===== src/rtl/operand_entry.sv =====
// rtl/operand_entry.sv - keypad operand entry: synchroniser, press debouncer, BCD operand builder
//
// Ports:
//   clk         system clock, all state on rising edge
//   rst         asynchronous active-high reset
//   value[3:0]  decoded key code (0-9 digit, 10-13 A-D operator, 14 '*', 15 '#'), asynchronous
//   valid       high while a decoded key is present, asynchronous
//   operand     four-digit BCD operand, most significant digit in [15:12]
//   digits      number of digits entered, 0-4
//   op          operator code: 00 add, 01 sub, 10 mul, 11 div
//   op_strobe   one-cycle pulse when an operator key is accepted
//   eq_strobe   one-cycle pulse when '#' is accepted
//   clr_strobe  one-cycle pulse when '*' is accepted
module operand_entry #(
  parameter int DEBOUNCE = 250000,
  parameter int RELEASE  = 250000
) (
  input  logic        clk,
  input  logic        rst,
  input  logic [3:0]  value,
  input  logic        valid,
  output logic [15:0] operand,
  output logic [2:0]  digits,
  output logic [1:0]  op,
  output logic        op_strobe,
  output logic        eq_strobe,
  output logic        clr_strobe
);

  localparam int CNT_LIMIT = (DEBOUNCE > RELEASE) ? DEBOUNCE : RELEASE;
  localparam int CW        = $clog2(CNT_LIMIT + 1);

  localparam logic [CW-1:0] DB_LAST  = CW'(DEBOUNCE - 1);
  localparam logic [CW-1:0] REL_LAST = CW'(RELEASE - 1);
  localparam logic [CW-1:0] CNT_MAX  = {CW{1'b1}};

  typedef enum logic [2:0] {
    S_IDLE,
    S_DEBOUNCE,
    S_ACCEPT,
    S_HELD,
    S_WAIT_RELEASE
  } state_t;

  logic          valid_s1, valid_s2;
  logic [3:0]    value_s1, value_s2;
  state_t        state_q, state_d;
  logic [CW-1:0] cnt_q, cnt_d, cnt_inc;
  logic [3:0]    cand_q, cand_d;

  // Two-flop synchroniser; nothing downstream looks at the raw inputs.
  always_ff @(posedge clk or posedge rst) begin
    if (rst) begin
      valid_s1 <= 1'b0;
      valid_s2 <= 1'b0;
      value_s1 <= 4'd0;
      value_s2 <= 4'd0;
    end else begin
      valid_s1 <= valid;
      valid_s2 <= valid_s1;
      value_s1 <= value;
      value_s2 <= value_s1;
    end
  end

  always_ff @(posedge clk or posedge rst) begin
    if (rst) begin
      state_q <= S_IDLE;
      cnt_q   <= '0;
      cand_q  <= 4'd0;
    end else begin
      state_q <= state_d;
      cnt_q   <= cnt_d;
      cand_q  <= cand_d;
    end
  end

  // Saturating increment: the counter holds at all-ones instead of wrapping.
  assign cnt_inc = (cnt_q == CNT_MAX) ? cnt_q : cnt_q + 1'b1;

  always_comb begin
    state_d = state_q;
    cnt_d   = cnt_q;
    cand_d  = cand_q;
    case (state_q)
      S_IDLE: begin
        if (valid_s2) begin
          state_d = S_DEBOUNCE;
          cand_d  = value_s2;
          cnt_d   = '0;
        end
      end
      S_DEBOUNCE: begin
        if (!valid_s2) begin
          state_d = S_IDLE;
          cnt_d   = '0;
        end else if (value_s2 != cand_q) begin
          // A different key appeared mid-bounce: restart on the new code.
          cand_d = value_s2;
          cnt_d  = '0;
        end else if (cnt_q == DB_LAST) begin
          state_d = S_ACCEPT;
          cnt_d   = '0;
        end else begin
          cnt_d = cnt_inc;
        end
      end
      S_ACCEPT: begin
        state_d = S_HELD;
        cnt_d   = '0;
      end
      S_HELD: begin
        if (!valid_s2) begin
          state_d = S_WAIT_RELEASE;
          cnt_d   = '0;
        end
      end
      S_WAIT_RELEASE: begin
        if (valid_s2) begin
          state_d = S_HELD;
          cnt_d   = '0;
        end else if (cnt_q == REL_LAST) begin
          state_d = S_IDLE;
          cnt_d   = '0;
        end else begin
          cnt_d = cnt_inc;
        end
      end
      default: begin
        state_d = S_IDLE;
        cnt_d   = '0;
      end
    endcase
  end

  // Key actions register on the edge that leaves ACCEPT, so their effect is
  // visible in the first HELD cycle. Strobes are spaced by at least one full
  // press, so the post-strobe clear never collides with a new action.
  always_ff @(posedge clk or posedge rst) begin
    if (rst) begin
      operand    <= 16'd0;
      digits     <= 3'd0;
      op         <= 2'b00;
      op_strobe  <= 1'b0;
      eq_strobe  <= 1'b0;
      clr_strobe <= 1'b0;
    end else begin
      op_strobe  <= 1'b0;
      eq_strobe  <= 1'b0;
      clr_strobe <= 1'b0;
      if (op_strobe || eq_strobe) begin
        operand <= 16'd0;
        digits  <= 3'd0;
      end
      if (state_q == S_ACCEPT) begin
        if (cand_q <= 4'd9) begin
          // Fifth digit and leading zeros are dropped.
          if (digits < 3'd4 && !(digits == 3'd0 && cand_q == 4'd0)) begin
            operand <= {operand[11:0], cand_q};
            digits  <= digits + 3'd1;
          end
        end else if (cand_q == 4'd14) begin
          operand    <= 16'd0;
          digits     <= 3'd0;
          op         <= 2'b00;
          clr_strobe <= 1'b1;
        end else if (cand_q == 4'd15) begin
          eq_strobe <= 1'b1;
        end else begin
          // Codes 10..13 map to 00..11; subtracting 2 from the low bits does that.
          op        <= cand_q[1:0] - 2'd2;
          op_strobe <= 1'b1;
        end
      end
    end
  end

endmodule


===== config.mk =====
export PLATFORM = ihp-sg13g2
export DESIGN_NAME = operand_entry
export DESIGN_NICKNAME = d
export VERILOG_FILES = /design/src/rtl/operand_entry.sv
export SDC_FILE = /design/constraint.sdc
export NUM_CORES = 1
export LEC_CHECK = 0
export ABC_AREA = 1
export BUFFER_PORTS_ARGS = -buffer_cell sg13g2_buf_2
export CAP_MARGIN = 20
export CORE_ASPECT_RATIO = 0.9
export CORE_UTILIZATION = 35
export CTS_BUF_LIST = sg13g2_buf_16
export DETAILED_ROUTE_END_ITERATION = 8
export PLACE_DENSITY = 0.65
export SLEW_MARGIN = 30
export SYNTH_ARGS = -nofsm -noshare
export SYNTH_HDL_FRONTEND = slang
export SYNTH_SLANG_ARGS = --single-unit

===== constraint.sdc =====
create_clock -name clk -period 1.4 [get_ports clk]
set_input_delay 0.28 -clock clk [delete_from_list [all_inputs] [get_ports clk]]
set_output_delay 0.28 -clock clk [all_outputs]
set_load 0.1 [all_outputs]

# Yosys cells after proc, flatten, opt, wreduce, memory -nomap -nowiden
# Index checks and enable logic that the tools add are counted.
# word_totals
register_bits,59
inputBits,7
output_inout_bits,24
elab_cells,91
# op_classes
add_sub_neg,3
magnitude_cmp,2
n_eq_ne,17
mux,43
bitwise,1
reduce_logical,12
# ops
cell,count
18-bit 2-to-1 mux,7
16-bit 2-to-1 mux,5
18-bit one-hot mux with 4 select lines,1
"18-bit equality test, second input constant",2
3-bit 2-to-1 mux,12
"18-bit by 1-bit adder with 18-bit output, second input constant",1
3-bit one-hot mux with 5 select lines,1
4-bit 2-to-1 mux,3
1-bit 2-to-1 mux,11
"2-bit inequality test, second input constant",5
"3-bit inequality test, second input constant",3
"4-bit equality test, second input constant",2
4-bit one-hot mux with 2 select lines,1
"3-bit by 2-bit equality test with 1-bit output, second input constant",2
3-bit logical NOT,2
5-bit AND reduction,1
"4-bit less-or-equal comparator, second input constant",1
4-bit logical NOT,1
2-bit 2-to-1 mux,2
4-bit inequality test,1
4-bit AND reduction,1
"3-bit by 1-bit adder with 3-bit output, second input constant",1
"3-bit by 1-bit equality test with 1-bit output, second input constant",1
"3-bit equality test, second input constant",1
9 further kinds,10

# Longest topological paths before layout
# Gate-level depths: netlist of the first run.
# depth
ltp_word,7
depth_mapped,12
depth_no_buf,12

# Worst setup path after synthesis of the first run
# No wires, ideal clock.
# synth_path
path_type,reg-to-reg
start,register cnt_q[0]
end,register cnt_q[0]
setup_time_ns,0.117
t_arrival_ns,1.457
required_time_ns,1.283
path_slack_ns,-0.174
stages_incl_launch_ff,13
n_path_buf,2
period_less_slack_ns,1.574
path_cell_list,dfrbpq_1 > nand2_2 > nor3_2 > nand4_1 > nor3_2 > nand4_1 > nor3_2 > nand3_1 > buf_4 > buf_8 > nand2_1 > nand2_1 > nand2_1
# synth_via
elab_chain_len,6
elab_cells_between_ends,9
classes_between,1 x add/sub; 2 x eq/ne; 6 x mux
# synth_lines
element,line,text
"start, declared",48,"logic [CW-1:0] cnt_q, cnt_d, cnt_inc;"
"start signal, assigned",73,cnt_q <= cnt_d;
18-bit by 1-bit adder with 18-bit output / 18-bit equality test (equally long branches),79,assign cnt_inc = (cnt_q == CNT_MAX) ? cnt_q : cnt_q + 1'b1;
18-bit 2-to-1 mux,79,
18-bit 2-to-1 mux *,"101, 122",
18-bit 2-to-1 mux,97,end else if (value_s2 != cand_q) begin
18-bit 2-to-1 mux,94,if (!valid_s2) begin
18-bit one-hot mux with 4 select lines *,85,case (state_q)
# Every way passes the cells marked *; elsewhere a longest branch is shown, timed or not.
# A chain may end at the register's enable or synchronous reset.

# Final worst setup path of the first run
# layout_path
start,register cnt_q[3]
end,register cnt_q[1]
# layout_via
elab_chain_len,6
elab_cells_between_ends,8
classes_between,2 x eq/ne; 6 x mux
# layout_lines
element,line
18-bit equality test,79
18-bit 2-to-1 mux,79
18-bit 2-to-1 mux *,"101, 122"
18-bit 2-to-1 mux,97
18-bit 2-to-1 mux,94
18-bit one-hot mux with 4 select lines *,85
# Marks and branches as above.

==> results of run 1 <==
[synth_stat cells, types with 2 or more instances]
cell      number  area share
inv_1         31       0.033
nor3_2         4       0.013
nor2_1        23       0.033
buf_1          5      0.0072
nand2_2        3      0.0064
nand2_1       95        0.14
nand4_1        6       0.013
nor4_1         6       0.013
a22oi_1       14       0.030
xnor2_1       11       0.031
buf_8          2      0.0093
o21ai_1       18       0.032
a21oi_1       11       0.020
nor3_1         6       0.011
nand3_1       12       0.021
dfrbpq_1      59        0.57
nand2b_1       4      0.0072
[report_power, final]
part	internal (uW)	switching, uW
registers	2760	183
clock network	1780	667
logic	371	1260
total	4910	2110
[per-stage QoR]
| step | setup slack [ns] | util | TNS, ns | std cells | hold WS [ns] |
|---|---|---|---|---|---|
| CTS | -0.0305 | 0.468 | -0.282 | 415 | 0.139 |
| global placement | 0.0487 | 0.401 | 0 | 374 | 0.185 |
| global route | -0.233 | 0.478 | -3.73 | 422 | 0.134 |
| finish | -0.116 | 0.478 | -1.44 | 422 | 0.157 |
| detailed placement | -0.0717 | 0.401 | -0.704 | 374 | 0.185 |
| floorplan | -0.145 | - | -1.79 | 316 | 0.184 |
[worst paths after layout]
path / from / to
min reg2reg: value_s1[1] / value_s2[1]
max reg2reg: cnt_q[3] / cnt_q[1]
min in group asynchronous: rst / valid_s1
max in group asynchronous: rst / operand[9]
max: cnt_q[3] / cnt_q[1]
min: value[2] / value_s1[2]
[cells by family after synthesis]
family / after synthesis / synth area share
AOI/OAI and AO/OA: 44 / 0.0843
xor gates and xnor gates: 12 / 0.0343
buffers and inverters: 40 / 0.0540
DFF: 59 / 0.570
and+or+nand+nor: 161 / 0.258
[what timing repair did]
item / in CTS / in global routing
gates resized for setup: 5 / 20
pin swaps: 0 / 2
endpoints found under the setup margin: 14 / 28
setup buffers: 9 / 7
[critical path, delay by kind of cell (launching register included)]
family / cells / cell delay (ns)
AND/OR/NAND/NOR: 9 / 0.95
buffers and inverters: 3 / 0.25
flip-flops: 1 / 0.19
[per-layer routing]
metal | part of all wire | vias to the layer above | routed length, um | track usage
Metal2 | 0.55 | 1048 | 4870 | 0.130
Metal5 | 0 | - | 0 | 0
Metal3 | 0.43 | 58 | 3800 | 0.0778
Metal4 | 0.029 | 0 | 258 | 0.000762
Metal1 | - | 1290 | - | -
[layout make-up]
cell class | instances | area (um2)
Fill cell | 802 | 7220
Sequential cell | 59 | 2900
Multi-Input combinational cell | 217 | 1970
Clock buffer | 17 | 771
Timing Repair Buffer | 82 | 713
Inverter | 32 | 181
Clock inverter | 15 | 81.6
[registers in the layout, indices dropped and copies added, names as in the netlist, 2 cells and up]
name	count
cand_q	4
cnt_q	18
digits	3
op	2
operand	16
state_q	3
value_s1	4
value_s2	4
==> flow_summary.json, run 1 <==
{
  "status": "finished, violations left",
  "violations": "fanout limit, setup timing",
  "cts.clk_slew.worst_paths_ns": 0.02,
  "ant_nets": 0,
  "setup_viol": 16,
  "antennaDiodeCount": 0,
  "final_area_mm2": 0.00662,
  "yosysWarnings": 1,
  "vias_per_cell": 5.68,
  "start_util": 0.367,
  "cp_data_required_time_ns": 1.49,
  "power.total_uw": 7020,
  "hold_depth": 1,
  "fin_crit_ns": 1.52,
  "fin_ws_ns": -0.116,
  "drive_gt1_frac": 0.211,
  "syn_inst": 316,
  "cts-buffers-inserted": 17,
  "fin_worst_skew_ns": 0.0119,
  "drt_iter0_drc": 171,
  "grt.overflow.total": 0,
  "place_area_mm2": 0.00555,
  "final_common_cell": "nand2_1",
  "cp_slowest_cell": "dfrbpq_2",
  "dr.pass1.iters": 4,
  "maxSlewViolCount": 0,
  "reg2reg_depth": 12,
  "dieArea_mm2": 0.0242,
  "fin_crit_sh": 1.08,
  "antenna_found_initial": 0,
  "max-cap-violations": 0,
  "cp-start-kind": "register",
  "clockBufferDepth": 2,
  "clock_latency_ns": 0.22,
  "drc": 0,
  "cts_tree": "built",
  "max_freq_mhz": 659,
  "path_max_fanout": 8,
  "cts_hold_buf": 0,
  "cts-root-buf": "buf_16",
  "fin_nets": 416,
  "core_mm2": 0.0138,
  "tightest_slew_ns": 0.366,
  "die_x_um": 162,
  "powerDensity_mw_per_mm2": 1060,
  "io_pins": 31,
  "wl_per_cell_um": 21.2,
  "vias": 2396,
  "syn_avg_cell_area_um2": 16.1,
  "area_delta_synth_final_pct": 30.4,
  "mostFrequentLayoutCells": "81 x nand2_1, 55 x dfrbpq_1, 43 x inv_1, 41 x buf_1, 38 x buf_2",
  "crit_type": "register to register",
  "wl_um": 8930,
  "clkSinkCount": 59,
  "grt_max_degree": 17,
  "grt_pass1_vias": 2355,
  "r2r_setup_slack_ns": -0.12,
  "crit_path_end_kind": "register",
  "ys.flop_type": "dfrbpq_1",
  "portBuffers": 30,
  "critPathMaxStageDelay_ns": 0.19,
  "p_leak_uw": 0.498,
  "synth-seq-cells": 59,
  "die_h_um": 149,
  "syn_area_mm2": 0.00507,
  "synthesis.nets": 323,
  "synth_cell_type_count": 23,
  "hpwl_um": 6230,
  "crit_path_cell_trace": "inv_2 -> nor3_2 -> nand4_1 -> nor3_2 -> nand4_1 -> nor3_2 -> nand3_1 -> buf_1 -> buf_8 -> nand2_1 -> nand2_1 -> nand2_1",
  "ys_seq_area_frac": 0.570,
  "cp.arrival_ns": 1.61,
  "ir_worst_vdd_mv": 20.4,
  "rsz0062_at_grt": "yes",
  "drv_fanout": 1,
  "grt_pass1_wl_um": 13900,
  "grtUsageTotal": 0.0504,
  "htreeDepth": 4,
  "hp-class": "input port to register",
  "gp_congestion": 0.475,
  "row_count": 29,
  "relSlewSlack": 0.854,
  "well_tap_count": 0,
  "hold_violations": 0
}
No activity file was read; power rests on OpenSTA's default activity.
==> run 2: changes to the inputs <==
- CORE_UTILIZATION: 35 -> 28
- PLACE_DENSITY: 0.65 -> 0.56
- REMOVE_ABC_BUFFERS: unset -> 1
==> run 2 against run 1 <==
Against the previous run: the flow still finishes with violations (fanout limit, setup timing); design area decreased by 2.5%; core utilization decreased by 11 points; sequential power about the same; register-to-register slack improved by 0.06 ns; die area increased by 19%; clock-buffer cell count unchanged; power decreased by 1.2%; cell count decreased by 2.8%.
==> flow_summary.json, run 2 (same netlist as run 1, synthesis figures left out) <==
{
  "regMostFlops": "cnt_q",
  "grtUsageTotal": 0.0440,
  "fin_nets": 414,
  "drv_fanout": 1,
  "antenna_found_initial": 0,
  "die_h_um": 163,
  "dr.pass1.iters": 4,
  "hold_violations": 0,
  "crit_path_cell_trace": "nand2_2 -> nor3_2 -> nand4_1 -> nor3_2 -> nand4_1 -> nor3_2 -> nand3_1 -> buf_2 -> nand2_1 -> nand2_1 -> nand2_1",
  "drt_iter0_drc": 82,
  "r2r_start": "cnt_q[1]",
  "grt_max_degree": 17,
  "core_mm2": 0.0177,
  "row_count": 33,
  "cts.clk_slew.worst_paths_ns": 0.02,
  "ir_worst_vdd_mv": 15.3,
  "largest_register_ffs": 18,
  "drc": 0,
  "critPathMaxStageDelay_ns": 0.19,
  "fin_crit_sh": 1.04,
  "final_area_mm2": 0.00645,
  "mostFrequentLayoutCells": "95 x nand2_1, 59 x dfrbpq_1, 40 x buf_1, 39 x buf_2, 34 x inv_1",
  "cts-root-buf": "buf_16",
  "fin_ws_ns": -0.0532,
  "max-cap-violations": 0,
  "wl_um": 8500,
  "relSlewSlack": 0.856,
  "start_util": 0.287,
  "cts-buffers-inserted": 17,
  "dieArea_mm2": 0.0288,
  "status": "finished, violations left",
  "cp-startpoint": "cnt_q[1]",
  "htreeDepth": 4,
  "cp-start-kind": "register",
  "path_max_fanout": 7,
  "hpwl_um": 6300,
  "crit_type": "register to register",
  "grt_pass1_wl_um": 14200,
  "hp-class": "input port to register",
  "portBuffers": 30,
  "dp.cells": 375,
  "gp_congestion": 0.464,
  "reg_top3": "cnt_q (18), operand (16)",
  "fin_crit_ns": 1.45,
  "r2r-end": "cnt_q[14]",
  "antennaDiodeCount": 0,
  "setup_viol": 15,
  "crit_path_end_kind": "register",
  "fin_worst_skew_ns": 0.00819,
  "vias_per_cell": 5.58,
  "clkSinkCount": 59,
  "cts_tree": "built",
  "wl_per_cell_um": 20.7,
  "place_area_mm2": 0.00554,
  "grt.overflow.total": 0,
  "rsz0062_at_grt": "yes",
  "violations": "fanout limit, setup timing",
  "max_freq_mhz": 688,
  "maxSlewViolCount": 0,
  "cts_hold_buf": 0,
  "final_common_cell": "nand2_1",
  "clockBufferDepth": 2,
  "vias": 2287,
  "powerDensity_mw_per_mm2": 1080,
  "cp-endpoint": "cnt_q[14]",
  "ant_nets": 0,
  "reg2reg_depth": 11,
  "fin_tns_setup_ns": -0.534,
  "p_leak_uw": 0.738,
  "clock_latency_ns": 0.21,
  "io_pins": 31,
  "well_tap_count": 0,
  "cp.arrival_ns": 1.54,
  "area_delta_synth_final_pct": 27.1,
  "grt_pass1_vias": 2389,
  "tightest_slew_ns": 0.362,
  "r2r_setup_slack_ns": -0.05,
  "cp_data_required_time_ns": 1.49,
  "fin_cells": 410,
  "cp_slowest_cell": "nand4_1",
  "power.total_uw": 6930,
  "drive_gt1_frac": 0.171,
  "die_x_um": 177
}
-- run 2: per-stage QoR --
| step | worst slack (ns) | util | hold slack [ns] |
|---|---|---|---|
| 2_1_floorplan | -0.361 | - | 0.184 |
| 3_3_place_gp | 0.0323 | 0.313 | 0.186 |
| 3_5_place_dp | -0.0648 | 0.313 | 0.185 |
| 4_1_cts | -0.00935 | 0.364 | 0.141 |
| 5_1_grt | -0.192 | 0.365 | 0.132 |
| 6_report | -0.0532 | 0.365 | 0.158 |
-- run 2: worst min-delay path by stage --
stage                        start  cells past startpoint           to  slack [ns]
after global placement    valid_s1                      0     valid_s2        0.19
after floorplan           valid_s1                      0     valid_s2        0.18
after global routing      value[3]                      1  value_s1[3]        0.13
after CTS                 value[3]                      1  value_s1[3]        0.14
final                     value[3]                      1  value_s1[3]        0.16
after detailed placement  valid_s1                      0     valid_s2        0.19
-- run 2: worst max-delay path: cells and delay by family (launching register included) --
kind | cells | cell delay (ns)
and+or+nand+nor | 10 | 1.02
DFF | 1 | 0.18
buffers and inverters | 1 | 0.14
-- run 2: report_power, final --
group	switching [uW]	total, uW	internal, uW
registers	177	2930	2750
clock network	624	2380	1760
logic	1250	1620	374
total	2050	6930	4880
-- run 2: layout make-up --
type                            instances  area, um2
Fill cell                            1138      11200
Sequential cell                        59       2890
Multi-Input combinational cell        217       1920
Clock buffer                           17        771
Timing Repair Buffer                   80        659
Inverter                               32        180
Clock inverter                          5       27.2
-- run 2: routing by layer --
| metal | up-vias | wire [um] | global-route usage |
|---|---|---|---|
| Metal5 | - | 0 | 0 |
| Metal2 | 998 | 4610 | 0.107 |
| Metal1 | 1272 | - | - |
| Metal4 | 0 | 46 | 0 |
| Metal3 | 17 | 3840 | 0.0729 |
-- run 2: what timing repair did --
| action | CTS | global route |
|---|---|---|
| setup buffers | 13 | 2 |
| pin swaps | 0 | 3 |
| gates resized for setup | 3 | 4 |
| endpoints found under the setup margin | 15 | 30 |
==> run 3: changes to the inputs <==
- CTS_BUF_LIST: sg13g2_buf_16 -> sg13g2_buf_8 sg13g2_buf_16
- clock period: 1.4 -> 1.25 ns (I/O delays scaled with it)
==> run 3 against run 2 <==
Against the previous run: the run still ends with fanout limit, setup timing unresolved; combinational power up 19%; non-clock buffer count grew 21; power up 13%; flip-flop and latch count did not move; core utilization rose by 2.0 points; cell count increased by 5.1%; worst setup slack worse by 0.16 ns; largest power group unchanged.
==> flow_summary.json, run 3 (same netlist as run 1, synthesis figures left out) <==
{
  "status": "finished, violations left",
  "violations": "fanout limit, setup timing",
  "wl_per_cell_um": 20.6,
  "powerDensity_mw_per_mm2": 1150,
  "final_area_mm2": 0.00681,
  "dieArea_mm2": 0.0288,
  "power.switching_uw": 2350,
  "relSlewSlack": 0.870,
  "antennaDiodeCount": 0,
  "clkSinkCount": 59,
  "fin_util": 0.386,
  "route.metal4.wl_um": 275,
  "ir_worst_vdd_mv": 15.3,
  "fin_crit_sh": 1.17,
  "clock_latency_ns": 0.29,
  "well_tap_count": 0,
  "fin_tns_setup_ns": -3.04,
  "cts_tree": "built",
  "drv_fanout": 1,
  "portBuffers": 30,
  "htreeDepth": 4,
  "max_freq_mhz": 683,
  "cp-start-kind": "register",
  "area_delta_synth_final_pct": 34.2,
  "clockBufferDepth": 2,
  "hold_violations": 0,
  "grt_pass1_wl_um": 14400,
  "holdWs_ns": 0.0483,
  "fillers": 1133,
  "vias_per_cell": 5.54,
  "drc": 0,
  "maxSlewViolCount": 0,
  "drt_iter0_drc": 114,
  "grt_max_degree": 17,
  "gp_congestion": 0.462,
  "highest_layer": "Metal4",
  "fin_crit_ns": 1.46,
  "cts.clk_slew.worst_paths_ns": 0.03,
  "start_util": 0.287,
  "pwr-share-comb": 0.244,
  "path_max_fanout": 3,
  "grtUsageTotal": 0.0438,
  "antenna_found_initial": 0,
  "seqPwrFrac": 0.420,
  "die_x_um": 177,
  "cp_data_required_time_ns": 1.42,
  "grt.overflow.total": 0,
  "wl_um": 8880,
  "die_h_um": 163,
  "mostFrequentLayoutCells": "65 x nand2_1, 55 x dfrbpq_1, 54 x buf_1, 40 x buf_2, 33 x nand2_2",
  "ant_nets": 0,
  "p_int_uw": 5490,
  "dp.cells": 395,
  "cts-root-buf": "buf_8",
  "hp-class": "input port to register",
  "metal3_length_um": 3900,
  "p_leak_uw": 0.719,
  "fin_cells": 431,
  "max-cap-violations": 0,
  "swShare": 0.300,
  "fin_ws_ns": -0.214,
  "tightest_slew_ns": 0.325,
  "place_area_mm2": 0.00572,
  "crit_path_end_kind": "register",
  "wl_metal2_um": 4700,
  "hpwl_um": 6390,
  "drive_gt1_frac": 0.269,
  "vias": 2387,
  "rsz0062_at_grt": "yes",
  "regMostFlops": "cnt_q",
  "power_frac_clock": 0.336,
  "cts-buffers-inserted": 17,
  "fin_nets": 435,
  "cp.arrival_ns": 1.63,
  "largest_register_ffs": 18,
  "grt_pass1_vias": 2474,
  "io_pins": 31,
  "fin_worst_skew_ns": 0.0121,
  "dr.pass1.iters": 4,
  "reg_top3": "cnt_q (18), operand (16)",
  "crit_type": "register to register",
  "row_count": 33,
  "core_mm2": 0.0177,
  "final_common_cell": "nand2_1",
  "setup_viol": 18
}
-- run 3: cell count changes in the layout (fill, tap and decap cells not counted), moves of 4 or more --
cell      previous run  this run
nand2_1             95        65
nand2_2              3        33
buf_1               40        54
buf_8                0         4
dfrbpq_1            59        55
dfrbpq_2             0         4
-- run 3: layout make-up --
cell class              count  area (um2)  area share
flip-flops and latches     59        2900       0.426
multi-input cells         217        2060       0.303
repair buffers            101         884       0.130
clock inverters             5        27.2     0.00400
inverters                  32         187      0.0274
clock buffers              17         749       0.110
-- run 3: power groups by stage --
stage / clock network (uW) / registers (uW) / logic, uW
6_report: 2630 / 3290 / 1920
3_5_place_dp: 0 / 3300 / 1840
2_1_floorplan: 0 / 4120 / 547
3_3_place_gp: 0 / 3290 / 1830
5_1_grt: 2760 / 3340 / 2050
4_1_cts: 2690 / 3280 / 1880
-- run 3: what timing repair did --
item,4_1_cts,5_1_grt
endpoints found under the setup margin,33,39
hold buffers,0,0
setup buffers,8,10
resized for setup,16,36
pin swaps,3,6
-- run 3: critical path, stage by stage (launching register included) --
cell and delay, ns:
dfrbpq_1 0.18, inv_1 0.06, nor3_2 0.10, nand4_1 0.16, nor3_2 0.13, buf_2 0.11, nand3_1 0.13, nor3_2 0.13
buf_1 0.11, xnor2_1 0.10, nand2_2 0.07, nand2_2 0.04, nand2_2 0.04
-- run 3: layer usage --
| metal | track usage | up-vias |
|---|---|---|
| Metal4 | 0.00142 | 0 |
| Metal3 | 0.0722 | 45 |
| Metal2 | 0.105 | 1033 |
| Metal1 | - | 1309 |
| Metal5 | 0 | - |
-- run 3: final timing paths --
path | slack, ns | end | start | depth (start not counted)
setup / recovery | -0.21 | cnt_q[13] | cnt_q[3] | 12
hold / removal | 0.05 | value_s1[2] | value[2] | 1
setup reg to reg | -0.21 | cnt_q[13] | cnt_q[3] | 12
hold reg to reg | 0.19 | valid_s2 | valid_s1 | 0
max in group asynchronous | 0.67 | cand_q[3] | rst | 4
min in group asynchronous | 0.30 | cnt_q[7] | rst | 3
-- run 3: through the flow --
stage	total power, uW	setup WS (ns)
3_3_place_gp	5120	-0.114
3_5_place_dp	5140	-0.181
6_report	7840	-0.214
5_1_grt	8150	-0.389
4_1_cts	7850	-0.187
2_1_floorplan	4660	-0.511
